Note: the PDK is modified. The flow below ran on ASAP7 with modified .lib files, in which the cells' delays, pin capacitances and power were randomly rescaled. The results are therefore not those of the original ASAP7. The other PDK files (.lef, .gds, wire RC) are unchanged.

`config.mk`:
```
export PLATFORM = asap7
export DESIGN_NAME = instr_fetch_unit_flat
export DESIGN_NICKNAME = d
export VERILOG_FILES = /design/src/rtl/instr_fetch_unit_pkg.sv /design/src/rtl/instr_fetch_unit_if.sv /design/src/rtl/instr_fetch_unit_pc_register.sv /design/src/rtl/instr_fetch_unit.sv /design/src/flat_wrapper.sv
export SDC_FILE = /design/constraint.sdc
export NUM_CORES = 1
export LEC_CHECK = 0
export BC_NLDM_LIB_FILES = /design/modified/asap7sc7p5t_AO_RVT_FF_nldm_211120.lib /design/modified/asap7sc7p5t_INVBUF_RVT_FF_nldm_220122.lib /design/modified/asap7sc7p5t_OA_RVT_FF_nldm_211120.lib /design/modified/asap7sc7p5t_SIMPLE_RVT_FF_nldm_211120.lib /design/modified/asap7sc7p5t_SEQ_RVT_FF_nldm_220123.lib
export BUFFER_PORTS_ARGS = -buffer_cell BUFx2_ASAP7_75t_R
export CAP_MARGIN = 40
export CORE_AREA = 1.2 1.2 9.8 10
export CORNER = BC
export CTS_CLUSTER_DIAMETER = 30
export DETAILED_ROUTE_END_ITERATION = 12
export DIE_AREA = 0 0 11 11.2
export GPL_TIMING_DRIVEN = 0
export PLACE_DENSITY = 0.68
export SLEW_MARGIN = 15
export SYNTH_ARGS = -nofsm -noshare
export SYNTH_HDL_FRONTEND = slang
export SYNTH_SLANG_ARGS = --single-unit
```
`constraint.sdc`:
```
# times in ps, capacitances in fF
create_clock -name clk -period 176 [get_ports clk]
set_input_delay 17.6 -clock clk [delete_from_list [all_inputs] [get_ports clk]]
set_output_delay 17.6 -clock clk [all_outputs]
set_load 0.5 [all_outputs]
```
`src/rtl/instr_fetch_unit_pkg.sv`:
```
`default_nettype none
// ============================================================================
// Module   : instr_fetch_unit_pkg
// Purpose  : Shared definitions for the instruction fetch unit:
//            - instruction/address widths
//            - IR field bit positions
//            - FSM state encoding
//            - a helper that splits an instruction word into its fields
// Ports    : none (package)
// Revision : 1.0 - initial release
// ============================================================================
package instr_fetch_unit_pkg;

  localparam int c_INSTR_W = 16;
  localparam int c_ADDR_W  = 16;

  // IR field positions; rs and imm8 deliberately overlap
  localparam int c_OP_MSB  = 15;
  localparam int c_OP_LSB  = 12;
  localparam int c_RD_MSB  = 11;
  localparam int c_RD_LSB  = 8;
  localparam int c_RS_MSB  = 7;
  localparam int c_RS_LSB  = 4;
  localparam int c_IMM_MSB = 7;
  localparam int c_IMM_LSB = 0;

  typedef enum logic [1:0] {
    S_IDLE    = 2'b00,
    S_FETCH   = 2'b01,
    S_DECODE  = 2'b10,
    S_EXECUTE = 2'b11
  } state_t;

  typedef struct packed {
    logic [3:0] op;
    logic [3:0] rd;
    logic [3:0] rs;
    logic [7:0] imm8;
  } fields_t;

  function automatic fields_t decode_fields(input logic [c_INSTR_W-1:0] instr);
    fields_t f;
    f.op   = instr[c_OP_MSB:c_OP_LSB];
    f.rd   = instr[c_RD_MSB:c_RD_LSB];
    f.rs   = instr[c_RS_MSB:c_RS_LSB];
    f.imm8 = instr[c_IMM_MSB:c_IMM_LSB];
    return f;
  endfunction

endpackage
`default_nettype wire

```
`src/rtl/instr_fetch_unit_if.sv`:
```
`default_nettype none
// ============================================================================
// Module   : instr_fetch_unit_if
// Purpose  : Bus bundle between the fetch unit, instruction memory and the
//            control unit.
// Signals  : mem_req/mem_addr (out), mem_ack/mem_rdata (in)   - memory port
//            exec_done/branch_taken/branch_target (in)         - from control
//            op/rd/rs/imm8/ir_valid (out)                      - decoded IR
// Modports : master = fetch unit side, slave = memory/control side
// Revision : 1.0 - initial release
// ============================================================================
interface instr_fetch_unit_if;
  import instr_fetch_unit_pkg::*;

  logic                  mem_req;
  logic [c_ADDR_W-1:0]   mem_addr;
  logic                  mem_ack;
  logic [c_INSTR_W-1:0]  mem_rdata;
  logic                  exec_done;
  logic                  branch_taken;
  logic [c_ADDR_W-1:0]   branch_target;
  logic [3:0]            op;
  logic [3:0]            rd;
  logic [3:0]            rs;
  logic [7:0]            imm8;
  logic                  ir_valid;

  modport master (
    output mem_req, mem_addr, op, rd, rs, imm8, ir_valid,
    input  mem_ack, mem_rdata, exec_done, branch_taken, branch_target
  );

  modport slave (
    input  mem_req, mem_addr, op, rd, rs, imm8, ir_valid,
    output mem_ack, mem_rdata, exec_done, branch_taken, branch_target
  );

endinterface
`default_nettype wire

```
`src/rtl/instr_fetch_unit_pc_register.sv`:
```
`default_nettype none
// ============================================================================
// Module   : instr_fetch_unit_pc_register
// Purpose  : Program counter register. load has priority over inc; the
//            increment wraps at 16 bits.
// Ports    : clk, reset (async, active-high), inc, load, load_val[15:0],
//            pc[15:0] (out)
// Revision : 1.0 - initial release
// ============================================================================
module instr_fetch_unit_pc_register
  import instr_fetch_unit_pkg::*;
#(
  parameter logic [c_ADDR_W-1:0] RESET_PC = '0
) (
  input  logic                clk,
  input  logic                reset,
  input  logic                inc,
  input  logic                load,
  input  logic [c_ADDR_W-1:0] load_val,
  output logic [c_ADDR_W-1:0] pc
);

  logic [c_ADDR_W-1:0] r_pc;

  always_ff @(posedge clk or posedge reset) begin
    if (reset) begin
      r_pc <= RESET_PC;
    end else if (load) begin
      r_pc <= load_val;
    end else if (inc) begin
      r_pc <= r_pc + {{(c_ADDR_W-1){1'b0}}, 1'b1};
    end
  end

  assign pc = r_pc;

endmodule
`default_nettype wire

```
`src/rtl/instr_fetch_unit.sv`:
```
`default_nettype none
// ============================================================================
// Module   : instr_fetch_unit
// Purpose  : Owns the PC, fetches 16-bit instructions over a req/ack port,
//            latches IR and presents decoded fields for one DECODE cycle,
//            then waits in EXECUTE for exec_done (optionally branching).
// Ports    : clk, reset (async, active-high), en,
//            bus (instr_fetch_unit_if.master), pc[15:0], state[1:0],
//            fetch_err
// Config   : FETCH_TIMEOUT_EN - when defined, a FETCH that sees no ack for
//            TIMEOUT_CYCLES cycles aborts to IDLE and sets a sticky
//            fetch_err. When undefined, FETCH waits forever and fetch_err=0.
// Revision : 1.0 - initial release
// ============================================================================
module instr_fetch_unit
  import instr_fetch_unit_pkg::*;
#(
  parameter logic [c_ADDR_W-1:0] RESET_PC       = 16'h0000,
  parameter int                  TIMEOUT_CYCLES = 16
) (
  input  logic                  clk,
  input  logic                  reset,
  input  logic                  en,
  instr_fetch_unit_if.master    bus,
  output logic [c_ADDR_W-1:0]   pc,
  output logic [1:0]            state,
  output logic                  fetch_err
);

  state_t               r_state;
  state_t               w_next_state;
  logic [c_INSTR_W-1:0] r_ir;
  logic                 r_mem_req;
  logic [c_ADDR_W-1:0]  w_pc;
  logic                 w_ack;
  logic                 w_pc_load;
  logic                 w_timeout;
  logic                 w_err;
  fields_t              w_fields;

  // An ack is only meaningful while we are actually fetching
  assign w_ack     = (r_state == S_FETCH) && bus.mem_ack;
  assign w_pc_load = (r_state == S_EXECUTE) && bus.exec_done && bus.branch_taken;

`ifdef FETCH_TIMEOUT_EN
  localparam logic [15:0] c_TO_LAST = 16'(TIMEOUT_CYCLES - 1);

  logic [15:0] r_to_cnt;
  logic        r_fetch_err;

  // Counter sits at zero outside FETCH, so it starts from zero on entry
  always_ff @(posedge clk or posedge reset) begin
    if (reset) begin
      r_to_cnt    <= '0;
      r_fetch_err <= 1'b0;
    end else begin
      if (r_state != S_FETCH) begin
        r_to_cnt <= '0;
      end else if (!bus.mem_ack) begin
        r_to_cnt <= r_to_cnt + 16'd1;
      end
      if (w_timeout) begin
        r_fetch_err <= 1'b1;
      end
    end
  end

  assign w_timeout = (r_state == S_FETCH) && !bus.mem_ack && (r_to_cnt == c_TO_LAST);
  assign w_err     = r_fetch_err;
`else
  logic w_unused_cfg;
  assign w_unused_cfg = (TIMEOUT_CYCLES != 0);
  assign w_timeout    = 1'b0;
  assign w_err        = 1'b0;
`endif

  // ---------------------------------------------------------------- FSM
  always_ff @(posedge clk or posedge reset) begin
    if (reset) begin
      r_state <= S_IDLE;
    end else begin
      r_state <= w_next_state;
    end
  end

  always_comb begin
    w_next_state = r_state;
    case (r_state)
      S_IDLE: begin
        if (en && !w_err) begin
          w_next_state = S_FETCH;
        end
      end
      S_FETCH: begin
        if (w_ack) begin
          w_next_state = S_DECODE;
        end else if (w_timeout) begin
          w_next_state = S_IDLE;
        end
      end
      S_DECODE: begin
        w_next_state = S_EXECUTE;
      end
      S_EXECUTE: begin
        if (bus.exec_done) begin
          w_next_state = en ? S_FETCH : S_IDLE;
        end
      end
      default: begin
        w_next_state = S_IDLE;
      end
    endcase
  end

  // mem_req is registered from the next state so it is high for every
  // FETCH cycle and drops the cycle after the accepting ack
  always_ff @(posedge clk or posedge reset) begin
    if (reset) begin
      r_ir      <= '0;
      r_mem_req <= 1'b0;
    end else begin
      r_mem_req <= (w_next_state == S_FETCH);
      if (w_ack) begin
        r_ir <= bus.mem_rdata;
      end
    end
  end

  instr_fetch_unit_pc_register #(
    .RESET_PC (RESET_PC)
  ) u_pc_register (
    .clk      (clk),
    .reset    (reset),
    .inc      (w_ack),
    .load     (w_pc_load),
    .load_val (bus.branch_target),
    .pc       (w_pc)
  );

  // ------------------------------------------------------------ outputs
  assign w_fields     = decode_fields(r_ir);
  assign bus.mem_req  = r_mem_req;
  assign bus.mem_addr = w_pc;
  assign bus.op       = w_fields.op;
  assign bus.rd       = w_fields.rd;
  assign bus.rs       = w_fields.rs;
  assign bus.imm8     = w_fields.imm8;
  assign bus.ir_valid = (r_state == S_DECODE);
  assign pc           = w_pc;
  assign state        = r_state;
  assign fetch_err    = w_err;

endmodule
`default_nettype wire

```
`src/flat_wrapper.sv`:
```
// flat-port wrapper written by rule: the top's interface ports become plain ports
module instr_fetch_unit_flat import instr_fetch_unit_pkg::*;
#(
  parameter logic [c_ADDR_W-1:0] RESET_PC       = 16'h0000,
  parameter int                  TIMEOUT_CYCLES = 16
)
  (clk, reset, en, pc, state, fetch_err, bus_mem_req, bus_mem_addr, bus_op, bus_rd, bus_rs, bus_imm8, bus_ir_valid, bus_mem_ack, bus_mem_rdata, bus_exec_done, bus_branch_taken, bus_branch_target);
  instr_fetch_unit_if bus_i ();
  input  logic clk;
  input  logic reset;
  input  logic en;
  output logic [c_ADDR_W-1:0] pc;
  output logic [1:0] state;
  output logic fetch_err;
  output wire logic [$bits(bus_i.mem_req)-1:0] bus_mem_req;
  output wire logic [$bits(bus_i.mem_addr)-1:0] bus_mem_addr;
  output wire logic [$bits(bus_i.op)-1:0] bus_op;
  output wire logic [$bits(bus_i.rd)-1:0] bus_rd;
  output wire logic [$bits(bus_i.rs)-1:0] bus_rs;
  output wire logic [$bits(bus_i.imm8)-1:0] bus_imm8;
  output wire logic [$bits(bus_i.ir_valid)-1:0] bus_ir_valid;
  input wire logic [$bits(bus_i.mem_ack)-1:0] bus_mem_ack;
  input wire logic [$bits(bus_i.mem_rdata)-1:0] bus_mem_rdata;
  input wire logic [$bits(bus_i.exec_done)-1:0] bus_exec_done;
  input wire logic [$bits(bus_i.branch_taken)-1:0] bus_branch_taken;
  input wire logic [$bits(bus_i.branch_target)-1:0] bus_branch_target;
  assign bus_mem_req = bus_i.mem_req;
  assign bus_mem_addr = bus_i.mem_addr;
  assign bus_op = bus_i.op;
  assign bus_rd = bus_i.rd;
  assign bus_rs = bus_i.rs;
  assign bus_imm8 = bus_i.imm8;
  assign bus_ir_valid = bus_i.ir_valid;
  assign bus_i.mem_ack = bus_mem_ack;
  assign bus_i.mem_rdata = bus_mem_rdata;
  assign bus_i.exec_done = bus_exec_done;
  assign bus_i.branch_taken = bus_branch_taken;
  assign bus_i.branch_target = bus_branch_target;
  instr_fetch_unit #(.RESET_PC(RESET_PC), .TIMEOUT_CYCLES(TIMEOUT_CYCLES)) u_core (.clk(clk), .reset(reset), .en(en), .bus(bus_i), .pc(pc), .state(state), .fetch_err(fetch_err));
endmodule
```
`asap7_excerpts/config.mk`:
```
# Excerpt of asap7/config.mk
# A value set with ?= is a default, which the design's own settings replace.
export DONT_USE_CELLS          = *x1p*_ASAP7* *xp*_ASAP7*
export DONT_USE_CELLS          += SDF* ICG*
export IO_PLACER_H             ?= M4
export IO_PLACER_V             ?= M5
export MIN_ROUTING_LAYER       ?= M2
export MIN_CLK_ROUTING_LAYER   ?= M4
export MAX_ROUTING_LAYER       ?= M7
```
`asap7_excerpts/tech.lef`:
```
# Excerpt of asap7/lef/asap7_tech_1x_201209.lef
LAYER M1
  TYPE ROUTING ;
  DIRECTION VERTICAL ;
  PITCH 0.036 ;
  WIDTH 0.018 ;
END M1
LAYER M2
  TYPE ROUTING ;
  DIRECTION HORIZONTAL ;
  WIDTH 0.018 ;
  PITCH 0.045 0.036 ;
END M2
LAYER M3
  TYPE ROUTING ;
  DIRECTION VERTICAL ;
  PITCH 0.036 ;
  WIDTH 0.018 ;
END M3
LAYER M4
  TYPE ROUTING ;
  DIRECTION HORIZONTAL ;
  PITCH 0.048 ;
  WIDTH 0.024 ;
END M4
LAYER M5
  TYPE ROUTING ;
  DIRECTION VERTICAL ;
  PITCH 0.048 ;
  WIDTH 0.024 ;
END M5
LAYER M6
  TYPE ROUTING ;
  DIRECTION HORIZONTAL ;
  PITCH 0.064 ;
  WIDTH 0.032 ;
END M6
LAYER M7
  TYPE ROUTING ;
  DIRECTION VERTICAL ;
  PITCH 0.064 ;
  WIDTH 0.032 ;
  TYPE ROUTING ;
  DIRECTION VERTICAL ;
END M7
# Excerpt of asap7/lef/asap7sc7p5t_28_R_1x_220121a.lef
SITE asap7sc7p5t
  CLASS CORE ;
  SIZE 0.054 BY 0.270 ;
END asap7sc7p5t
```
`asap7_excerpts/setRC.tcl`:
```
# Excerpt of asap7/setRC.tcl
# Resistance in kohm and capacitance in fF, per um of wire. Final timing uses extracted values instead.
set_layer_rc -layer M2 -resistance 4.62311E-02 -capacitance 1.84542E-01
set_layer_rc -layer M3 -resistance 3.63251E-02 -capacitance 1.53955E-01
set_layer_rc -layer M4 -resistance 2.03083E-02 -capacitance 1.89434E-01
set_layer_rc -layer M5 -resistance 1.93005E-02 -capacitance 1.71593E-01
set_layer_rc -layer M6 -resistance 1.18619E-02 -capacitance 1.76146E-01
set_layer_rc -layer M7 -resistance 1.25311E-02 -capacitance 1.47030E-01
set_wire_rc -signal -resistance 3.23151E-02 -capacitance 1.73323E-01
set_wire_rc -clock -resistance 5.13971E-02 -capacitance 1.44549E-01
```
`asap7_excerpts/modified/cells.lib`:
```
/* Modified .lib (not the original ASAP7 values) */
/* An excerpt, not the whole library; the values are the modified ones that the flow read. Cells:
   for some kinds of gate, the type with the most total area after synthesis of run 1. It also
   covers part of the worst setup path after layout of run 1. Some of that path's arcs have their
   delay table, with only the index points near the path's slews and loads. The other tables are
   samples, cut to their first index points. All files have the units and conditions of the first.
   Other cells, attributes and tables are omitted. */
/* /design/modified/asap7sc7p5t_AO_RVT_FF_nldm_211120.lib (modified) */
library (asap7sc7p5t_AO_RVT_FF_nldm_211120) {
  delay_model : table_lookup;
  capacitive_load_unit (1,ff);
  leakage_power_unit : "1pW";
  time_unit : "1ps";
  voltage_unit : "1V";
  input_threshold_pct_fall : 50;
  input_threshold_pct_rise : 50;
  nom_voltage : 0.77;
  output_threshold_pct_fall : 50;
  output_threshold_pct_rise : 50;
  slew_lower_threshold_pct_fall : 10;
  slew_lower_threshold_pct_rise : 10;
  slew_upper_threshold_pct_fall : 90;
  slew_upper_threshold_pct_rise : 90;
  lu_table_template (delay_template_7x7_x1) {
    variable_1 : input_net_transition;
    variable_2 : total_output_net_capacitance;
  }
  cell (AO21x1_ASAP7_75t_R) {
    area : 0.08748;
    leakage_power () {
      value : 50.8494;
    }
    pin (Y) {
      direction : output;
      function : "(A1 * A2) + (B)";
      timing () {
        related_pin : "A1";
        timing_sense : positive_unate;
        timing_type : combinational;
        cell_rise (delay_template_7x7_x1) {
          index_1 ("5, 10");
          index_2 ("0.72, 1.44");
          values ( \
            "6.89108, 8.16234", \
            "7.38175, 8.65508" \
          );
        }
      }
    }
    pin (A1) {
      direction : input;
      capacitance : 0.675809;
      rise_capacitance : 0.675809;
      fall_capacitance : 0.666641;
    }
    pin (A2) {
      direction : input;
      capacitance : 0.691249;
      rise_capacitance : 0.691249;
      fall_capacitance : 0.691061;
    }
    pin (B) {
      direction : input;
      capacitance : 0.691565;
      rise_capacitance : 0.683232;
      fall_capacitance : 0.691565;
    }
  }
}
/* /design/modified/asap7sc7p5t_INVBUF_RVT_FF_nldm_220122.lib (modified) */
library (asap7sc7p5t_INVBUF_RVT_FF_nldm_211120) {
  lu_table_template (delay_template_7x7_x1) {
    variable_1 : input_net_transition;
    variable_2 : total_output_net_capacitance;
  }
  power_lut_template (power_template_7x7_x1) {
    variable_1 : input_transition_time;
    variable_2 : total_output_net_capacitance;
  }
  cell (BUFx2_ASAP7_75t_R) {
    area : 0.0729;
    leakage_power () {
      value : 54.7965;
    }
    pin (Y) {
      direction : output;
      function : "A";
      timing () {
        related_pin : "A";
        timing_sense : positive_unate;
        timing_type : combinational;
        cell_rise (delay_template_7x7_x1) {
          index_1 ("5, 10");
          index_2 ("1.44, 2.88");
          values ( \
            "11.1647, 13.1768", \
            "12.5062, 14.5133" \
          );
        }
      }
      internal_power () {
        related_pin : "A";
        rise_power (power_template_7x7_x1) {
          index_1 ("5, 10, 20");
          index_2 ("1.44, 2.88, 5.76");
          values ( \
            "0.202776, 0.21203, 0.221852", \
            "0.196707, 0.204764, 0.214115", \
            "0.191553, 0.197183, 0.202191" \
          );
        }
      }
    }
    pin (A) {
      direction : input;
      capacitance : 0.605894;
      rise_capacitance : 0.605894;
      fall_capacitance : 0.605541;
    }
  }
  cell (INVx1_ASAP7_75t_R) {
    area : 0.04374;
    leakage_power () {
      value : 11.4157;
    }
    pin (Y) {
      direction : output;
      function : "!A";
      timing () {
        related_pin : "A";
        timing_sense : negative_unate;
        timing_type : combinational;
        cell_rise (delay_template_7x7_x1) {
          index_1 ("5, 10, 20");
          index_2 ("0.72, 1.44, 2.88");
          values ( \
            "4.83918, 6.67921, 10.2823", \
            "6.21629, 8.24607, 11.8329", \
            "8.16516, 10.8613, 15.1098" \
          );
        }
      }
    }
    pin (A) {
      direction : input;
      capacitance : 0.635856;
      rise_capacitance : 0.635821;
      fall_capacitance : 0.635856;
    }
  }
}
/* /design/modified/asap7sc7p5t_OA_RVT_FF_nldm_211120.lib (modified) */
library (asap7sc7p5t_OA_RVT_FF_nldm_211120) {
  lu_table_template (delay_template_7x7_x1) {
    variable_1 : input_net_transition;
    variable_2 : total_output_net_capacitance;
  }
  power_lut_template (power_template_7x7_x1) {
    variable_1 : input_transition_time;
    variable_2 : total_output_net_capacitance;
  }
  cell (OA21x2_ASAP7_75t_R) {
    area : 0.10206;
    leakage_power () {
      value : 91.1626;
    }
    pin (Y) {
      direction : output;
      function : "(A1 * B) + (A2 * B)";
      timing () {
        related_pin : "A1";
        timing_sense : positive_unate;
        timing_type : combinational;
        cell_rise (delay_template_7x7_x1) {
          index_1 ("5, 10");
          index_2 ("1.44, 2.88");
          values ( \
            "14.5177, 16.8666", \
            "15.8742, 18.2237" \
          );
        }
      }
      internal_power () {
        related_pin : "B";
        when : "(!A1 * A2)";
        rise_power (power_template_7x7_x1) {
          index_1 ("5, 10");
          index_2 ("1.44, 2.88, 5.76");
          values ( \
            "0.227733, 0.238272, 0.250016", \
            "0.221545, 0.231384, 0.243753" \
          );
        }
      }
    }
    pin (A1) {
      direction : input;
      capacitance : 0.636908;
      rise_capacitance : 0.628424;
      fall_capacitance : 0.636908;
    }
    pin (A2) {
      direction : input;
      capacitance : 0.667945;
      rise_capacitance : 0.667945;
      fall_capacitance : 0.667874;
    }
    pin (B) {
      direction : input;
      capacitance : 0.655411;
      rise_capacitance : 0.655411;
      fall_capacitance : 0.64813;
    }
  }
}
/* /design/modified/asap7sc7p5t_SIMPLE_RVT_FF_nldm_211120.lib (modified) */
library (asap7sc7p5t_SIMPLE_RVT_FF_nldm_250407) {
  lu_table_template (delay_template_7x7) {
    variable_1 : input_net_transition;
    variable_2 : total_output_net_capacitance;
  }
  cell (AND2x2_ASAP7_75t_R) {
    area : 0.08748;
    cell_leakage_power : 52.092;
    leakage_power () {
      value : 52.092;
    }
    pin (Y) {
      direction : output;
      function : "(A * B)";
    }
    pin (A) {
      direction : input;
      capacitance : 0.627735;
      rise_capacitance : 0.627735;
      fall_capacitance : 0.615202;
    }
    pin (B) {
      direction : input;
      capacitance : 0.640482;
      rise_capacitance : 0.639514;
      fall_capacitance : 0.640482;
    }
  }
  cell (AND3x1_ASAP7_75t_R) {
    area : 0.08748;
    pin (Y) {
      direction : output;
      function : "(A * B * C)";
      timing () {
        related_pin : "C";
        timing_sense : positive_unate;
        timing_type : combinational;
        cell_fall (delay_template_7x7) {
          index_1 ("10, 20");
          index_2 ("0.72, 1.44");
          values ( \
            "9.696, 11.1397", \
            "11.8212, 13.2888" \
          );
        }
      }
    }
    pin (A) {
      direction : input;
      capacitance : 0.725187;
      rise_capacitance : 0.724188;
      fall_capacitance : 0.725187;
    }
    pin (B) {
      direction : input;
      capacitance : 0.679816;
      rise_capacitance : 0.679816;
      fall_capacitance : 0.667416;
    }
    pin (C) {
      direction : input;
      capacitance : 0.716413;
      rise_capacitance : 0.716413;
      fall_capacitance : 0.703161;
    }
  }
  cell (NAND2x1_ASAP7_75t_R) {
    area : 0.08748;
    cell_leakage_power : 28.4789;
    leakage_power () {
      value : 28.4789;
    }
    pin (Y) {
      direction : output;
      function : "(!A) + (!B)";
      timing () {
        related_pin : "A";
        timing_sense : negative_unate;
        timing_type : combinational;
        cell_rise (delay_template_7x7) {
          index_1 ("5, 10, 20");
          index_2 ("0.72, 1.44");
          values ( \
            "6.82435, 8.58634", \
            "8.2667, 10.0392", \
            "10.819, 12.928" \
          );
        }
      }
    }
    pin (A) {
      direction : input;
      capacitance : 1.2732;
      rise_capacitance : 1.2732;
      fall_capacitance : 1.23347;
    }
    pin (B) {
      direction : input;
      capacitance : 1.27505;
      rise_capacitance : 1.27315;
      fall_capacitance : 1.27505;
    }
  }
  cell (NOR2x1_ASAP7_75t_R) {
    area : 0.08748;
    cell_leakage_power : 27.5237;
    leakage_power () {
      value : 27.5237;
    }
    pin (Y) {
      direction : output;
      function : "(!A * !B)";
      timing () {
        related_pin : "A";
        timing_sense : negative_unate;
        timing_type : combinational;
        cell_rise (delay_template_7x7) {
          index_1 ("5, 10");
          index_2 ("0.72, 1.44");
          values ( \
            "3.91273, 5.00209", \
            "4.61554, 5.73967" \
          );
        }
      }
    }
    pin (A) {
      direction : input;
      capacitance : 1.31822;
      rise_capacitance : 1.27383;
      fall_capacitance : 1.31822;
    }
    pin (B) {
      direction : input;
      capacitance : 1.33607;
      rise_capacitance : 1.33607;
      fall_capacitance : 1.3337;
    }
  }
  cell (OR2x2_ASAP7_75t_R) {
    area : 0.08748;
    cell_leakage_power : 82.2352;
    leakage_power () {
      value : 82.2352;
    }
    pin (Y) {
      direction : output;
      function : "(A) + (B)";
    }
    pin (A) {
      direction : input;
      capacitance : 0.499484;
      rise_capacitance : 0.488515;
      fall_capacitance : 0.499484;
    }
    pin (B) {
      direction : input;
      capacitance : 0.497677;
      rise_capacitance : 0.497677;
      fall_capacitance : 0.49718;
    }
  }
  cell (OR3x2_ASAP7_75t_R) {
    area : 0.10206;
    pin (Y) {
      direction : output;
      function : "(A) + (B) + (C)";
      timing () {
        related_pin : "B";
        timing_sense : positive_unate;
        timing_type : combinational;
        cell_fall (delay_template_7x7) {
          index_1 ("5, 10, 20, 40");
          index_2 ("1.44, 2.88, 5.76");
          values ( \
            "17.9267, 20.12, 23.6574", \
            "18.7237, 20.9139, 24.4552", \
            "20.4074, 22.5916, 26.135", \
            "23.5328, 25.7593, 29.3447" \
          );
        }
      }
    }
    pin (A) {
      direction : input;
      capacitance : 0.569477;
      rise_capacitance : 0.569477;
      fall_capacitance : 0.568576;
    }
    pin (B) {
      direction : input;
      capacitance : 0.533427;
      rise_capacitance : 0.523124;
      fall_capacitance : 0.533427;
    }
    pin (C) {
      direction : input;
      capacitance : 0.559765;
      rise_capacitance : 0.54842;
      fall_capacitance : 0.559765;
    }
  }
  cell (OR5x1_ASAP7_75t_R) {
    area : 0.11664;
    pin (Y) {
      direction : output;
      function : "(A) + (B) + (C) + (D) + (E)";
      timing () {
        related_pin : "C";
        timing_sense : positive_unate;
        timing_type : combinational;
        cell_fall (delay_template_7x7) {
          index_1 ("10, 20");
          index_2 ("2.88, 5.76");
          values ( \
            "29.257, 35.6285", \
            "30.5992, 36.9716" \
          );
        }
      }
    }
    pin (A) {
      direction : input;
      capacitance : 0.493586;
      rise_capacitance : 0.493586;
      fall_capacitance : 0.491929;
    }
    pin (B) {
      direction : input;
      capacitance : 0.454556;
      rise_capacitance : 0.444643;
      fall_capacitance : 0.454556;
    }
    pin (C) {
      direction : input;
      capacitance : 0.452812;
      rise_capacitance : 0.442418;
      fall_capacitance : 0.452812;
    }
    pin (D) {
      direction : input;
      capacitance : 0.453166;
      rise_capacitance : 0.441964;
      fall_capacitance : 0.453166;
    }
    pin (E) {
      direction : input;
      capacitance : 0.488635;
      rise_capacitance : 0.47672;
      fall_capacitance : 0.488635;
    }
  }
  cell (TIEHIx1_ASAP7_75t_R) {
    area : 0.04374;
    cell_leakage_power : 0.648635;
    leakage_power () {
      value : 0.648635;
    }
    pin (H) {
      direction : output;
      function : "1";
    }
  }
  cell (XNOR2x2_ASAP7_75t_R) {
    area : 0.16038;
    cell_leakage_power : 74.0952;
    leakage_power () {
      value : 74.0952;
    }
    pin (Y) {
      direction : output;
      function : "(A * B) + (!A * !B)";
      timing () {
        related_pin : "A";
        timing_sense : non_unate;
        timing_type : combinational;
        cell_rise (delay_template_7x7) {
          index_1 ("5, 10");
          index_2 ("1.44, 2.88, 5.76");
          values ( \
            "16.7956, 18.6322, 21.9295", \
            "17.7315, 19.5724, 22.8665" \
          );
        }
      }
    }
    pin (A) {
      direction : input;
      capacitance : 0.898259;
      rise_capacitance : 0.892939;
      fall_capacitance : 0.898259;
    }
    pin (B) {
      direction : input;
      capacitance : 0.841902;
      rise_capacitance : 0.841902;
      fall_capacitance : 0.76212;
    }
  }
}
/* /design/modified/asap7sc7p5t_SEQ_RVT_FF_nldm_220123.lib (modified) */
library (asap7sc7p5t_SEQ_RVT_FF_nldm_220123) {
  lu_table_template (delay_template_7x7) {
    variable_1 : input_net_transition;
    variable_2 : total_output_net_capacitance;
  }
  power_lut_template (passive_power_template_7x1) {
    variable_1 : input_transition_time;
  }
  cell (DFFASRHQNx1_ASAP7_75t_R) {
    area : 0.37908;
    leakage_power () {
      value : 141.097;
    }
    pin (QN) {
      direction : output;
      function : "IQN";
      timing () {
        related_pin : "CLK";
        timing_sense : non_unate;
        timing_type : rising_edge;
        cell_fall (delay_template_7x7) {
          index_1 ("10, 20, 40");
          index_2 ("1.44, 2.88, 5.76, 11.52");
          values ( \
            "21.4087, 24.6302, 29.5417, 37.4647", \
            "22.8347, 26.0605, 30.9723, 38.8939", \
            "24.9496, 28.1707, 33.0865, 41.0129" \
          );
        }
      }
    }
    pin (CLK) {
      direction : input;
      capacitance : 0.467931;
      rise_capacitance : 0.467931;
      fall_capacitance : 0.467751;
      internal_power () {
        when : "(!D * !RESETN * !SETN * !QN)";
        rise_power (passive_power_template_7x1) {
          index_1 ("5, 10");
          values ( \
            "0.264255, 0.260431" \
          );
        }
      }
    }
    pin (D) {
      direction : input;
      capacitance : 0.579789;
      rise_capacitance : 0.579789;
      fall_capacitance : 0.577075;
    }
    pin (RESETN) {
      direction : input;
      capacitance : 0.746705;
      rise_capacitance : 0.746705;
      fall_capacitance : 0.744282;
    }
    pin (SETN) {
      direction : input;
      capacitance : 1.08295;
      rise_capacitance : 1.08076;
      fall_capacitance : 1.08295;
    }
    ff (IQN,IQNN) {
      clear : "!SETN";
      clocked_on : "CLK";
      next_state : "!D";
      preset : "!RESETN";
    }
  }
}
```
(results with the modified .lib)
**After elaboration in Yosys (flattened, before gate mapping)**

Cells that the tools add are included.
W data, S select, Z words.

- Memories kept: 0
- Output and inout port bits: 57
- Latch bits: 0
- Bits in registers: 35
- Bits in writable memories: 0
- Input port bits: 38
- ROM bits: 0

- $add $sub $neg: 1
- Reductions and logical operators: 5
- Shift operators: 0
- Multiplexer cells: 7
- Div/mod/pow operators: 0
- Multipliers: 0
- Bitwise logic cells: 0
- Magnitude comparators: 0
- Equality and inequality tests: 4

Operators with widths:

| operator | number |
|---|---|
| $mux W16 | 2 |
| $add A16 B1 Y16 const B | 1 |
| $pmux W2 S4 | 1 |
| $mux W2 | 3 |
| $eq A2 B1 Y1 const B | 2 |
| $eq A2 B2 Y1 const B | 2 |
| $logic_and A1 B1 Y1 | 3 |
| $logic_not A2 Y1 | 1 |
| $reduce_bool A2 Y1 | 1 |
| $mux W1 | 1 |

**Logic depth before layout (Yosys ltp)**

Gate-level depths: netlist of run 1.

- Word-level depth: 5
- Mapped depth: 6
- Gate-level depth less buffers: 5

**Modules after synthesis**

Synthesis of run 1 repeated with hierarchy kept, for this count alone.

- Cells, all modules: 248
- Area total of the unflattened synthesis: 32.382 um2

Modules (own cells, without submodules):

| module | seq. area each (um2) | cells each | area each (um2) | instances |
|---|---|---|---|---|
| instr_fetch_unit_pc_register | 6.065 | 116 | 16.286 | 1 |
| instr_fetch_unit | 7.203 | 132 | 16.096 | 1 |

**Least setup slack after synthesis of run 1**

OpenSTA, ideal clock, no wires.

- Kind: reg2reg
- Start: register u_core.u_pc_register.r_pc[2] (netlist: u_core.u_pc_register.pc[2])
- End: register u_core.u_pc_register.r_pc[14] (netlist: u_core.u_pc_register.pc[14])
- Slack: 35.3 ps
- Clock period less this slack: 140.7 ps
- Data arrival time: 138.1 ps
- Stages on the path, launching flop included: 6
- Cells stage by stage: DFFASRHQNx1 OR5x1 OR3x2 OR5x1 AND3x1 OR3x2

- Word-level cells in the longest chain between the ends: 3

RTL lines:

| item | RTL line | text |
|---|---|---|
| start: declaration | instr_fetch_unit_pc_register.sv:23 | `logic [c_ADDR_W-1:0] r_pc;` |
| start signal: assignment | instr_fetch_unit_pc_register.sv:29 | `r_pc <= load_val;` |
| start signal: assignment | instr_fetch_unit_pc_register.sv:31 | `r_pc <= r_pc + {{(c_ADDR_W-1){1'b0}}, 1'b1};` |
| $add A16 B1 Y16 | instr_fetch_unit_pc_register.sv:31 |  |
| $mux W16 | instr_fetch_unit_pc_register.sv:30 | `end else if (inc) begin` |
| $mux W16 | instr_fetch_unit_pc_register.sv:28 | `end else if (load) begin` |

No other way between the ends. The select of a mux whose other input is x is not followed.
A chain may end at the register's enable or synchronous reset.

**Worst setup path after layout of run 1**

Ends and elaborated chain as after synthesis.

**Use of the excerpt's cells after synthesis of run 1**

Instances and area:

| cell type | number | area of all instances (um2) |
|---|---|---|
| DFFASRHQNx1 | 35 | 13.268 |
| OA21x2 | 21 | 2.143 |
| BUFx2 | 29 | 2.114 |
| INVx1 | 42 | 1.837 |
| AO21x1 | 20 | 1.750 |
| OR2x2 | 18 | 1.575 |
| NOR2x1 | 6 | 0.525 |
| OR5x1 | 3 | 0.350 |
| AND2x2 | 3 | 0.262 |
| AND3x1 | 3 | 0.262 |
| NAND2x1 | 3 | 0.262 |
| OR3x2 | 2 | 0.204 |
| XNOR2x2 | 1 | 0.160 |
| TIEHIx1 | 1 | 0.044 |
| other types (15) | 34 | 4.010 |
| total | 221 | 28.766 |

**Slew, load and delay along the final worst setup path of run 1**

Extracted parasitics: loads include the wires, and delays are computed at the effective capacitance, not at the whole load.

- Kind: reg2reg
- Launch clock arrival: 32.9 ps

Arcs:

| cell type | pins | edge in and out | wire delay to the input (ps) | slew at the input (ps) | load capacitance (fF) | arc delay (ps) | arrival at the output (ps) |
|---|---|---|---|---|---|---|---|
| DFFASRHQNx1 | CLK->QN | rise->fall | 0.0 | 21.9 | 4.16 | 28.2 | 61.1 |
| OR5x1 | C->Y | fall->fall | 0.5 | 17.9 | 4.13 | 32.9 | 94.4 |
| OR3x2 | B->Y | fall->fall | 0.4 | 22.7 | 5.11 | 25.3 | 120.2 |
| OR5x1 | E->Y | fall->fall | 0.7 | 15.9 | 3.46 | 32.3 | 153.2 |
| AND3x1 | C->Y | fall->fall | 0.2 | 19.9 | 0.60 | 11.5 | 164.9 |
| OR3x2 | B->Y | fall->fall | 0.0 | 4.3 | 0.64 | 16.6 | 181.5 |

- Data arrival time: 181.5 ps
- Required time: 206.4 ps
- Slack: 24.8 ps

(results with the modified .lib)
==> impl_metrics.prom, run 1 <==
# TYPE chip_impl_metric gauge
chip_impl_metric{name="post_cts_hold_buffer_count",unit=""} 10
chip_impl_metric{name="r2r_slack",unit="ps"} 25
chip_impl_metric{name="floorplan.die.height",unit="um"} 11.2
chip_impl_metric{name="final_hold_viol_count",unit=""} 0
chip_impl_metric{name="detail_route.wirelength",unit="um"} 696
chip_impl_metric{name="final_util",unit=""} 0.557
chip_impl_metric{name="vdd.ir_drop.worst",unit="mV"} 8.05
chip_impl_metric{name="final_max_slew_viol_count",unit=""} 0
chip_impl_metric{name="post_cts_resize_count",unit=""} 0
chip_impl_metric{name="placement.io_buffers",unit=""} 93
chip_impl_metric{name="setup_tns",unit="ps"} 0
chip_impl_metric{name="gp_congestion",unit=""} 0.507
chip_impl_info{name="rsz0062_at_grt",value="false"} 1
chip_impl_metric{name="cpPeakStageDelay",unit="ps"} 33
chip_impl_info{name="layout.cells.most_common",value="BUFx2_ASAP7_75t_R"} 1
chip_impl_metric{name="cts.path.max_buffers",unit=""} 2
chip_impl_metric{name="detailed_place_hpwl",unit="um"} 538
chip_impl_metric{name="dr_wl_m4",unit="um"} 75
chip_impl_info{name="outcome",value="finished, final reports clean"} 1
chip_impl_metric{name="core_area",unit="um2"} 73.7
chip_impl_metric{name="cp.buffers_inverters",unit=""} 0
chip_impl_metric{name="worst_setup_hold_path_clk_slew",unit="ps"} 22
chip_impl_metric{name="cellPowerDensity",unit="mW/mm2"} 40200
chip_impl_metric{name="drc",unit=""} 0
chip_impl_metric{name="yosysSeqAreaShare",unit=""} 0.461
chip_impl_metric{name="area_growth",unit="%"} 42.7
chip_impl_metric{name="cts.repair_timing.setup_buffer_count",unit=""} 0
chip_impl_metric{name="cts-buffers-inserted",unit=""} 5
chip_impl_metric{name="synth_area_per_cell",unit="um2"} 0.130
chip_impl_metric{name="yosys_warnings",unit=""} 1
chip_impl_metric{name="timing.final.crit_share",unit=""} 0.859
chip_impl_info{name="synth_largest_area_cell",value="DFFASRHQNx1_ASAP7_75t_R"} 1
chip_impl_metric{name="number_of_setup_violations_in_the_final_report",unit=""} 0
chip_impl_metric{name="first_iter_violations",unit=""} 43
chip_impl_metric{name="synth_largest_type_area_fraction",unit=""} 0.461
chip_impl_metric{name="cts-htree-levels",unit=""} 2
chip_impl_metric{name="floorplan.io_pins",unit=""} 95
chip_impl_info{name="timing.critical_path.cells",value="OR5x1 -> OR3x2 -> OR5x1 -> AND3x1 -> OR3x2"} 1
chip_impl_metric{name="postLayoutCellArea",unit="um2"} 41.0
chip_impl_metric{name="worstSkewPairLatency",unit="ps"} 34
chip_impl_metric{name="die-area",unit="um2"} 123
chip_impl_metric{name="post_drt_wl_per_cell",unit="um"} 1.61
chip_impl_metric{name="tightest_slew",unit="ps"} 111
chip_impl_info{name="cp_top_delay_family",value="simple AND/OR/NAND/NOR gates"} 1
chip_impl_info{name="critical_path_endpoint_category",value="flip-flop"} 1
chip_impl_metric{name="synth_cell_types",unit=""} 29
chip_impl_metric{name="fill_cells",unit=""} 463
chip_impl_metric{name="grt_util_all_layers",unit=""} 0.0691
chip_impl_metric{name="placed_instance_area",unit="um2"} 39.1
chip_impl_info{name="cts_tree",value="built"} 1
chip_impl_metric{name="worstPathArrival",unit="ps"} 182
chip_impl_metric{name="numPlacedInstances",unit=""} 413
chip_impl_metric{name="final_cell_count_no_fill",unit=""} 433
chip_impl_info{name="final_cell_mix",value="BUFx2_ASAP7_75t_R (139), INVx1_ASAP7_75t_R (42), DFFASRHQNx1_ASAP7_75t_R (35), TIEHIx1_ASAP7_75t_R (35), OA21x2_ASAP7_75t_R (21)"} 1
chip_impl_metric{name="cp_max_fo",unit=""} 6
chip_impl_metric{name="final_period_minus_worst_setup_slack",unit="ps"} 151
chip_impl_metric{name="cap_violations",unit=""} 0
chip_impl_info{name="hp-class",value="in -> reg"} 1
chip_impl_metric{name="cts.sinks",unit=""} 35
chip_impl_metric{name="slew-limit-headroom",unit=""} 0.653
chip_impl_metric{name="grt_pass1_wl",unit="um"} 1100
chip_impl_metric{name="initial_utilization",unit=""} 0.390
chip_impl_info{name="worstSetupStartpointType",value="flip-flop"} 1
chip_impl_metric{name="fin_worst_skew",unit="ps"} 3.52
chip_impl_metric{name="syn-instance-count",unit=""} 221
chip_impl_metric{name="max_freq",unit="MHz"} 6610
chip_impl_metric{name="avgViaCountPerCell",unit=""} 5.77
chip_impl_metric{name="die_width",unit="um"} 11
chip_impl_metric{name="rows",unit=""} 32
chip_impl_metric{name="n_antenna_cell",unit=""} 0
chip_impl_metric{name="number_of_vias_after_detailed_routing",unit=""} 2497
chip_impl_metric{name="routedLengthm2",unit="um"} 285
chip_impl_info{name="clock-root-buffer",value="BUFx2_ASAP7_75t_R"} 1
chip_impl_metric{name="m3_length",unit="um"} 284
chip_impl_info{name="worstSetupPathType",value="reg -> reg"} 1
chip_impl_metric{name="vias_in_the_first_global_route",unit=""} 2363
chip_impl_info{name="critical-path-slowest-cell",value="OR5x1_ASAP7_75t_R"} 1
chip_impl_metric{name="drtPass1Iterations",unit=""} 3
chip_impl_metric{name="nets",unit=""} 406
chip_impl_metric{name="final_antenna_violating_net_count",unit=""} 0
chip_impl_metric{name="grt_max_degree",unit=""} 20
chip_impl_metric{name="required",unit="ps"} 206
chip_impl_metric{name="synth.cell_area",unit="um2"} 28.8
chip_impl_metric{name="layout-drive-gt1-share",unit=""} 0.537
chip_impl_metric{name="synth.ff_latch_count",unit=""} 35
chip_impl_info{name="post_synth_main_area_contributors",value="DFFASRHQNx1_ASAP7_75t_R (46%), OA21x2_ASAP7_75t_R (7.5%), BUFx2_ASAP7_75t_R (7.3%)"} 1
chip_impl_metric{name="p_leak",unit="nW"} 14.0
chip_impl_metric{name="global_route.overflow_total",unit=""} 0
-- report_power, final --
part	internal, mW	leakage, nW	switching [mW]	total [mW]
sequential	0.394	3.04	0.111	0.504
clock	0.137	0.569	0.102	0.239
combinational	0.519	10.4	0.388	0.907
total	1.05	14.0	0.600	1.65
-- sequential cells by signal, indices dropped and copies added (netlist names) --
signal and cells:
u_core.state 2, u_core.r_ir 16, u_core.bus.mem_req 1, u_core.u_pc_register.pc 16
-- tightest hold or removal path: cells and delay by family --
family | cells | cell delay, ps
buf+inv | 1 | 9
compound gates | 2 | 16
-- per-stage QoR --
step | setup WS, ps | hold slack (ps) | power, mW
2_1_floorplan | 35.3 | 21.6 | 1.10
3_3_place_gp | 29.8 | 26.8 | 1.41
3_5_place_dp | 28.0 | 27.2 | 1.42
4_1_cts | 25.7 | 0.179 | 1.66
5_1_grt | 23.5 | 0.997 | 1.72
6_report | 24.8 | 2.31 | 1.65
-- cells in the mapped netlist --
library cell / instances
INVx1_ASAP7_75t_R: 42
DFFASRHQNx1_ASAP7_75t_R: 35
BUFx2_ASAP7_75t_R: 29
OA21x2_ASAP7_75t_R: 21
AO21x1_ASAP7_75t_R: 20
OR2x2_ASAP7_75t_R: 18
AO32x1_ASAP7_75t_R: 9
NOR2x1_ASAP7_75t_R: 6
AND2x2_ASAP7_75t_R: 3
AND3x1_ASAP7_75t_R: 3
AO221x1_ASAP7_75t_R: 3
NAND2x1_ASAP7_75t_R: 3
NOR3x1_ASAP7_75t_R: 3
OR4x2_ASAP7_75t_R: 3
OR5x1_ASAP7_75t_R: 3
INVx2_ASAP7_75t_R: 2
OA211x2_ASAP7_75t_R: 2
OAI21x1_ASAP7_75t_R: 2
OR3x1_ASAP7_75t_R: 2
OR3x2_ASAP7_75t_R: 2
OR3x4_ASAP7_75t_R: 2
AOI21x1_ASAP7_75t_R: 1
AOI22x1_ASAP7_75t_R: 1
OAI22x1_ASAP7_75t_R: 1
OR2x4_ASAP7_75t_R: 1
OR4x1_ASAP7_75t_R: 1
TIEHIx1_ASAP7_75t_R: 1
TIELOx1_ASAP7_75t_R: 1
XNOR2x2_ASAP7_75t_R: 1
-- worst paths after layout --
check,start,endpoint,cells past startpoint
min in group asynchronous,reset,u_core.r_ir[2]$_DFFE_PP0P_,2
max,u_core.u_pc_register.pc[2]$_DFFE_PP0P_,u_core.u_pc_register.pc[14]$_DFFE_PP0P_,5
max in group asynchronous,reset,u_core.u_pc_register.pc[12]$_DFFE_PP0P_,3
min,bus_branch_target[11],u_core.u_pc_register.pc[11]$_DFFE_PP0P_,3
max reg2reg,u_core.u_pc_register.pc[2]$_DFFE_PP0P_,u_core.u_pc_register.pc[14]$_DFFE_PP0P_,5
min reg2reg,u_core.state[1]$_DFF_PP0_,u_core.state[0]$_DFF_PP0_,1
-- final cells by class --
type	count	area, um2	area share
inverters	44	1.95	0.0476
tie cells	36	1.57	0.0384
plain buffers	29	2.11	0.0515
flip-flops and latches	35	13.3	0.323
repair buffers	106	7.86	0.191
multi-input cells	111	11.3	0.276
clock buffers	8	1.06	0.0259
well taps	64	1.87	0.0455
-- per-layer routing --
layer	up-vias	global-route usage	share of wire
M7	-	0	0
M6	0	0	0
M5	0	0.0358	0.072
M4	48	0.0352	0.11
M3	165	0.121	0.41
M2	1322	0.151	0.41
M1	962	-	-
-- cell families after synthesis --
logic type      share of synthesized area
other cells                       0.00304
xor+xnor                          0.00558
simple gates                        0.171
buf+inv                             0.141
flops                               0.461
compound gates                      0.217
Note: power is estimated with default switching activity, not from simulation.
==> run 2, diff against run 1 <==
==> constraint.sdc (replaced) <==
# times in ps, capacitances in fF
create_clock -name clk -period 170 [get_ports clk]
set_input_delay 17 -clock clk [delete_from_list [all_inputs] [get_ports clk]]
set_output_delay 17 -clock clk [all_outputs]
set_load 0.5 [all_outputs]
(results with the modified .lib)
==> impl_metrics.prom, run 2 (synthesized netlist as in run 1, its figures left out) <==
# TYPE chip_impl_metric gauge
chip_impl_metric{name="final_cell_count_no_fill",unit=""} 433
chip_impl_metric{name="first_iter_violations",unit=""} 60
chip_impl_metric{name="post_drt_wl_per_cell",unit="um"} 1.60
chip_impl_metric{name="cap_violations",unit=""} 0
chip_impl_info{name="startpoint",value="u_core.u_pc_register.pc[2]$_DFFE_PP0P_"} 1
chip_impl_info{name="critical_path_endpoint_category",value="flip-flop"} 1
chip_impl_info{name="outcome",value="finished, final reports clean"} 1
chip_impl_metric{name="timing.reg2reg.worst_path_depth",unit=""} 5
chip_impl_metric{name="layout-drive-gt1-share",unit=""} 0.537
chip_impl_metric{name="avgViaCountPerCell",unit=""} 5.69
chip_impl_metric{name="global_route.overflow_total",unit=""} 0
chip_impl_metric{name="drc",unit=""} 0
chip_impl_info{name="layout.cells.most_common",value="BUFx2_ASAP7_75t_R"} 1
chip_impl_metric{name="tightest_slew",unit="ps"} 111
chip_impl_metric{name="initial_utilization",unit=""} 0.390
chip_impl_metric{name="numPlacedInstances",unit=""} 413
chip_impl_metric{name="pre_cts_ws",unit="ps"} 22.0
chip_impl_metric{name="max_freq",unit="MHz"} 6610
chip_impl_metric{name="core_area",unit="um2"} 73.7
chip_impl_metric{name="setup_tns",unit="ps"} 0
chip_impl_metric{name="area_growth",unit="%"} 42.7
chip_impl_metric{name="worstSkewPairLatency",unit="ps"} 33
chip_impl_metric{name="post-route-worst-setup-slack",unit="ps"} 18.6
chip_impl_info{name="clock-root-buffer",value="BUFx2_ASAP7_75t_R"} 1
chip_impl_metric{name="cts-buffers-inserted",unit=""} 5
chip_impl_metric{name="layout.area.seq",unit="um2"} 13.3
chip_impl_metric{name="grt_pass1_wl",unit="um"} 1100
chip_impl_metric{name="post_cts_resize_count",unit=""} 0
chip_impl_metric{name="gp_congestion",unit=""} 0.507
chip_impl_metric{name="floorplan.io_pins",unit=""} 95
chip_impl_metric{name="required",unit="ps"} 200
chip_impl_metric{name="vdd.ir_drop.worst",unit="mV"} 8.41
chip_impl_metric{name="rows",unit=""} 32
chip_impl_info{name="cts_tree",value="built"} 1
chip_impl_metric{name="detail_route.wirelength",unit="um"} 692
chip_impl_metric{name="r2r_slack",unit="ps"} 19
chip_impl_metric{name="number_of_vias_after_detailed_routing",unit=""} 2462
chip_impl_metric{name="drtPass1Iterations",unit=""} 4
chip_impl_info{name="critical_path.reg2reg.startpoint",value="u_core.u_pc_register.pc[2]$_DFFE_PP0P_"} 1
chip_impl_metric{name="number_of_setup_violations_in_the_final_report",unit=""} 0
chip_impl_metric{name="p_leak",unit="nW"} 14.0
chip_impl_metric{name="slew-limit-headroom",unit=""} 0.654
chip_impl_metric{name="multi_input_area",unit="um2"} 11.3
chip_impl_info{name="final_cell_mix",value="BUFx2_ASAP7_75t_R (139), INVx1_ASAP7_75t_R (42), DFFASRHQNx1_ASAP7_75t_R (35), TIEHIx1_ASAP7_75t_R (35), OA21x2_ASAP7_75t_R (21)"} 1
chip_impl_info{name="hp-start",value="bus_branch_target[11]"} 1
chip_impl_info{name="worstSetupPathType",value="reg -> reg"} 1
chip_impl_metric{name="vias_in_the_first_global_route",unit=""} 2382
chip_impl_info{name="rsz0062_at_grt",value="false"} 1
chip_impl_metric{name="final_period_minus_worst_setup_slack",unit="ps"} 151
chip_impl_metric{name="final_antenna_violating_net_count",unit=""} 0
chip_impl_metric{name="cts.path.max_buffers",unit=""} 2
chip_impl_metric{name="min_path_cells",unit=""} 3
chip_impl_metric{name="placement.io_buffers",unit=""} 93
chip_impl_metric{name="fill_cells",unit=""} 463
chip_impl_metric{name="floorplan.die.height",unit="um"} 11.2
chip_impl_info{name="worstSetupStartpointType",value="flip-flop"} 1
chip_impl_metric{name="die-area",unit="um2"} 123
chip_impl_metric{name="die_width",unit="um"} 11
chip_impl_metric{name="fin_worst_skew",unit="ps"} 3.34
chip_impl_metric{name="detailed_place_hpwl",unit="um"} 538
chip_impl_metric{name="n_antenna_cell",unit=""} 0
chip_impl_metric{name="nets",unit=""} 406
chip_impl_metric{name="timing.final.crit_share",unit=""} 0.890
chip_impl_metric{name="cts-htree-levels",unit=""} 2
chip_impl_metric{name="final_max_slew_viol_count",unit=""} 0
chip_impl_metric{name="grt_util_all_layers",unit=""} 0.0693
chip_impl_metric{name="cp_max_fo",unit=""} 6
chip_impl_info{name="hp-class",value="in -> reg"} 1
chip_impl_metric{name="worstPathArrival",unit="ps"} 182
chip_impl_metric{name="cts.sinks",unit=""} 35
chip_impl_metric{name="final_hold_viol_count",unit=""} 0
chip_impl_metric{name="grt_max_degree",unit=""} 20
chip_impl_metric{name="worst_setup_hold_path_clk_slew",unit="ps"} 22
chip_impl_metric{name="cellPowerDensity",unit="mW/mm2"} 41600
[run 2: cell counts in the layout (fill, tap and decap cells not counted)]
No cell type changed its count.
[run 2: critical path, cell delays in order (launching register included)]
cell and delay, ps:
DFFASRHQNx1_ASAP7_75t_R 28, OR5x1_ASAP7_75t_R 33, OR3x2_ASAP7_75t_R 25, OR5x1_ASAP7_75t_R 32
AND3x1_ASAP7_75t_R 12, OR3x2_ASAP7_75t_R 17
[run 2: where the power goes]
part	switching [mW]	leakage, nW	total [mW]	internal, mW
Combinational	0.401	10.4	0.938	0.537
Sequential	0.115	3.04	0.522	0.408
Clock	0.106	0.569	0.248	0.142
[run 2: stage by stage]
step / hold slack [ps] / utilization / power (mW) / cell area, um2
after CTS: 0.811 / 0.557 / 1.72 / 41.0
after detailed placement: 27.2 / 0.530 / 1.47 / 39.1
final: 1.73 / 0.557 / 1.71 / 41.0
after global routing: 0.397 / 0.557 / 1.78 / 41.0
after global placement: 26.8 / 0.528 / 1.46 / 38.9
after floorplan: 21.0 / - / 1.14 / 30.3
[run 2: path summary, 6_finish.rpt]
check | end
worst max register to register | u_core.u_pc_register.pc[14]$_DFFE_PP0P_
worst min register to register | u_core.state[0]$_DFF_PP0_
min in group asynchronous | u_core.r_ir[2]$_DFFE_PP0P_
worst max-delay path | u_core.u_pc_register.pc[14]$_DFFE_PP0P_
worst min-delay path | u_core.u_pc_register.pc[11]$_DFFE_PP0P_
max in group asynchronous | u_core.u_pc_register.pc[2]$_DFFE_PP0P_
[run 2: per-layer routing]
metal | wire, um | vias up | global-route usage | part of all wire
M1 | - | 962 | - | -
M3 | 280 | 162 | 0.121 | 0.40
M7 | 0 | - | 0 | 0
M5 | 51 | 0 | 0.0351 | 0.074
M4 | 78 | 49 | 0.0359 | 0.11
M6 | 0 | 0 | 0 | 0
M2 | 283 | 1289 | 0.151 | 0.41
[run 2: final cells by class]
class                           count  area share
Buffer                             29      0.0515
Clock buffer                        8      0.0259
Inverter                           44      0.0476
Multi-Input combinational cell    111       0.276
Sequential cell                    35       0.323
Tap cell                           64      0.0455
Tie cell                           36      0.0384
Timing Repair Buffer              106       0.191
[run 2: repair_timing]
item	4_1_cts	5_1_grt
setup endpoints to repair	0	0
hold endpoints to repair	12	0
hold buffers	12	0
setup buffers	0	0
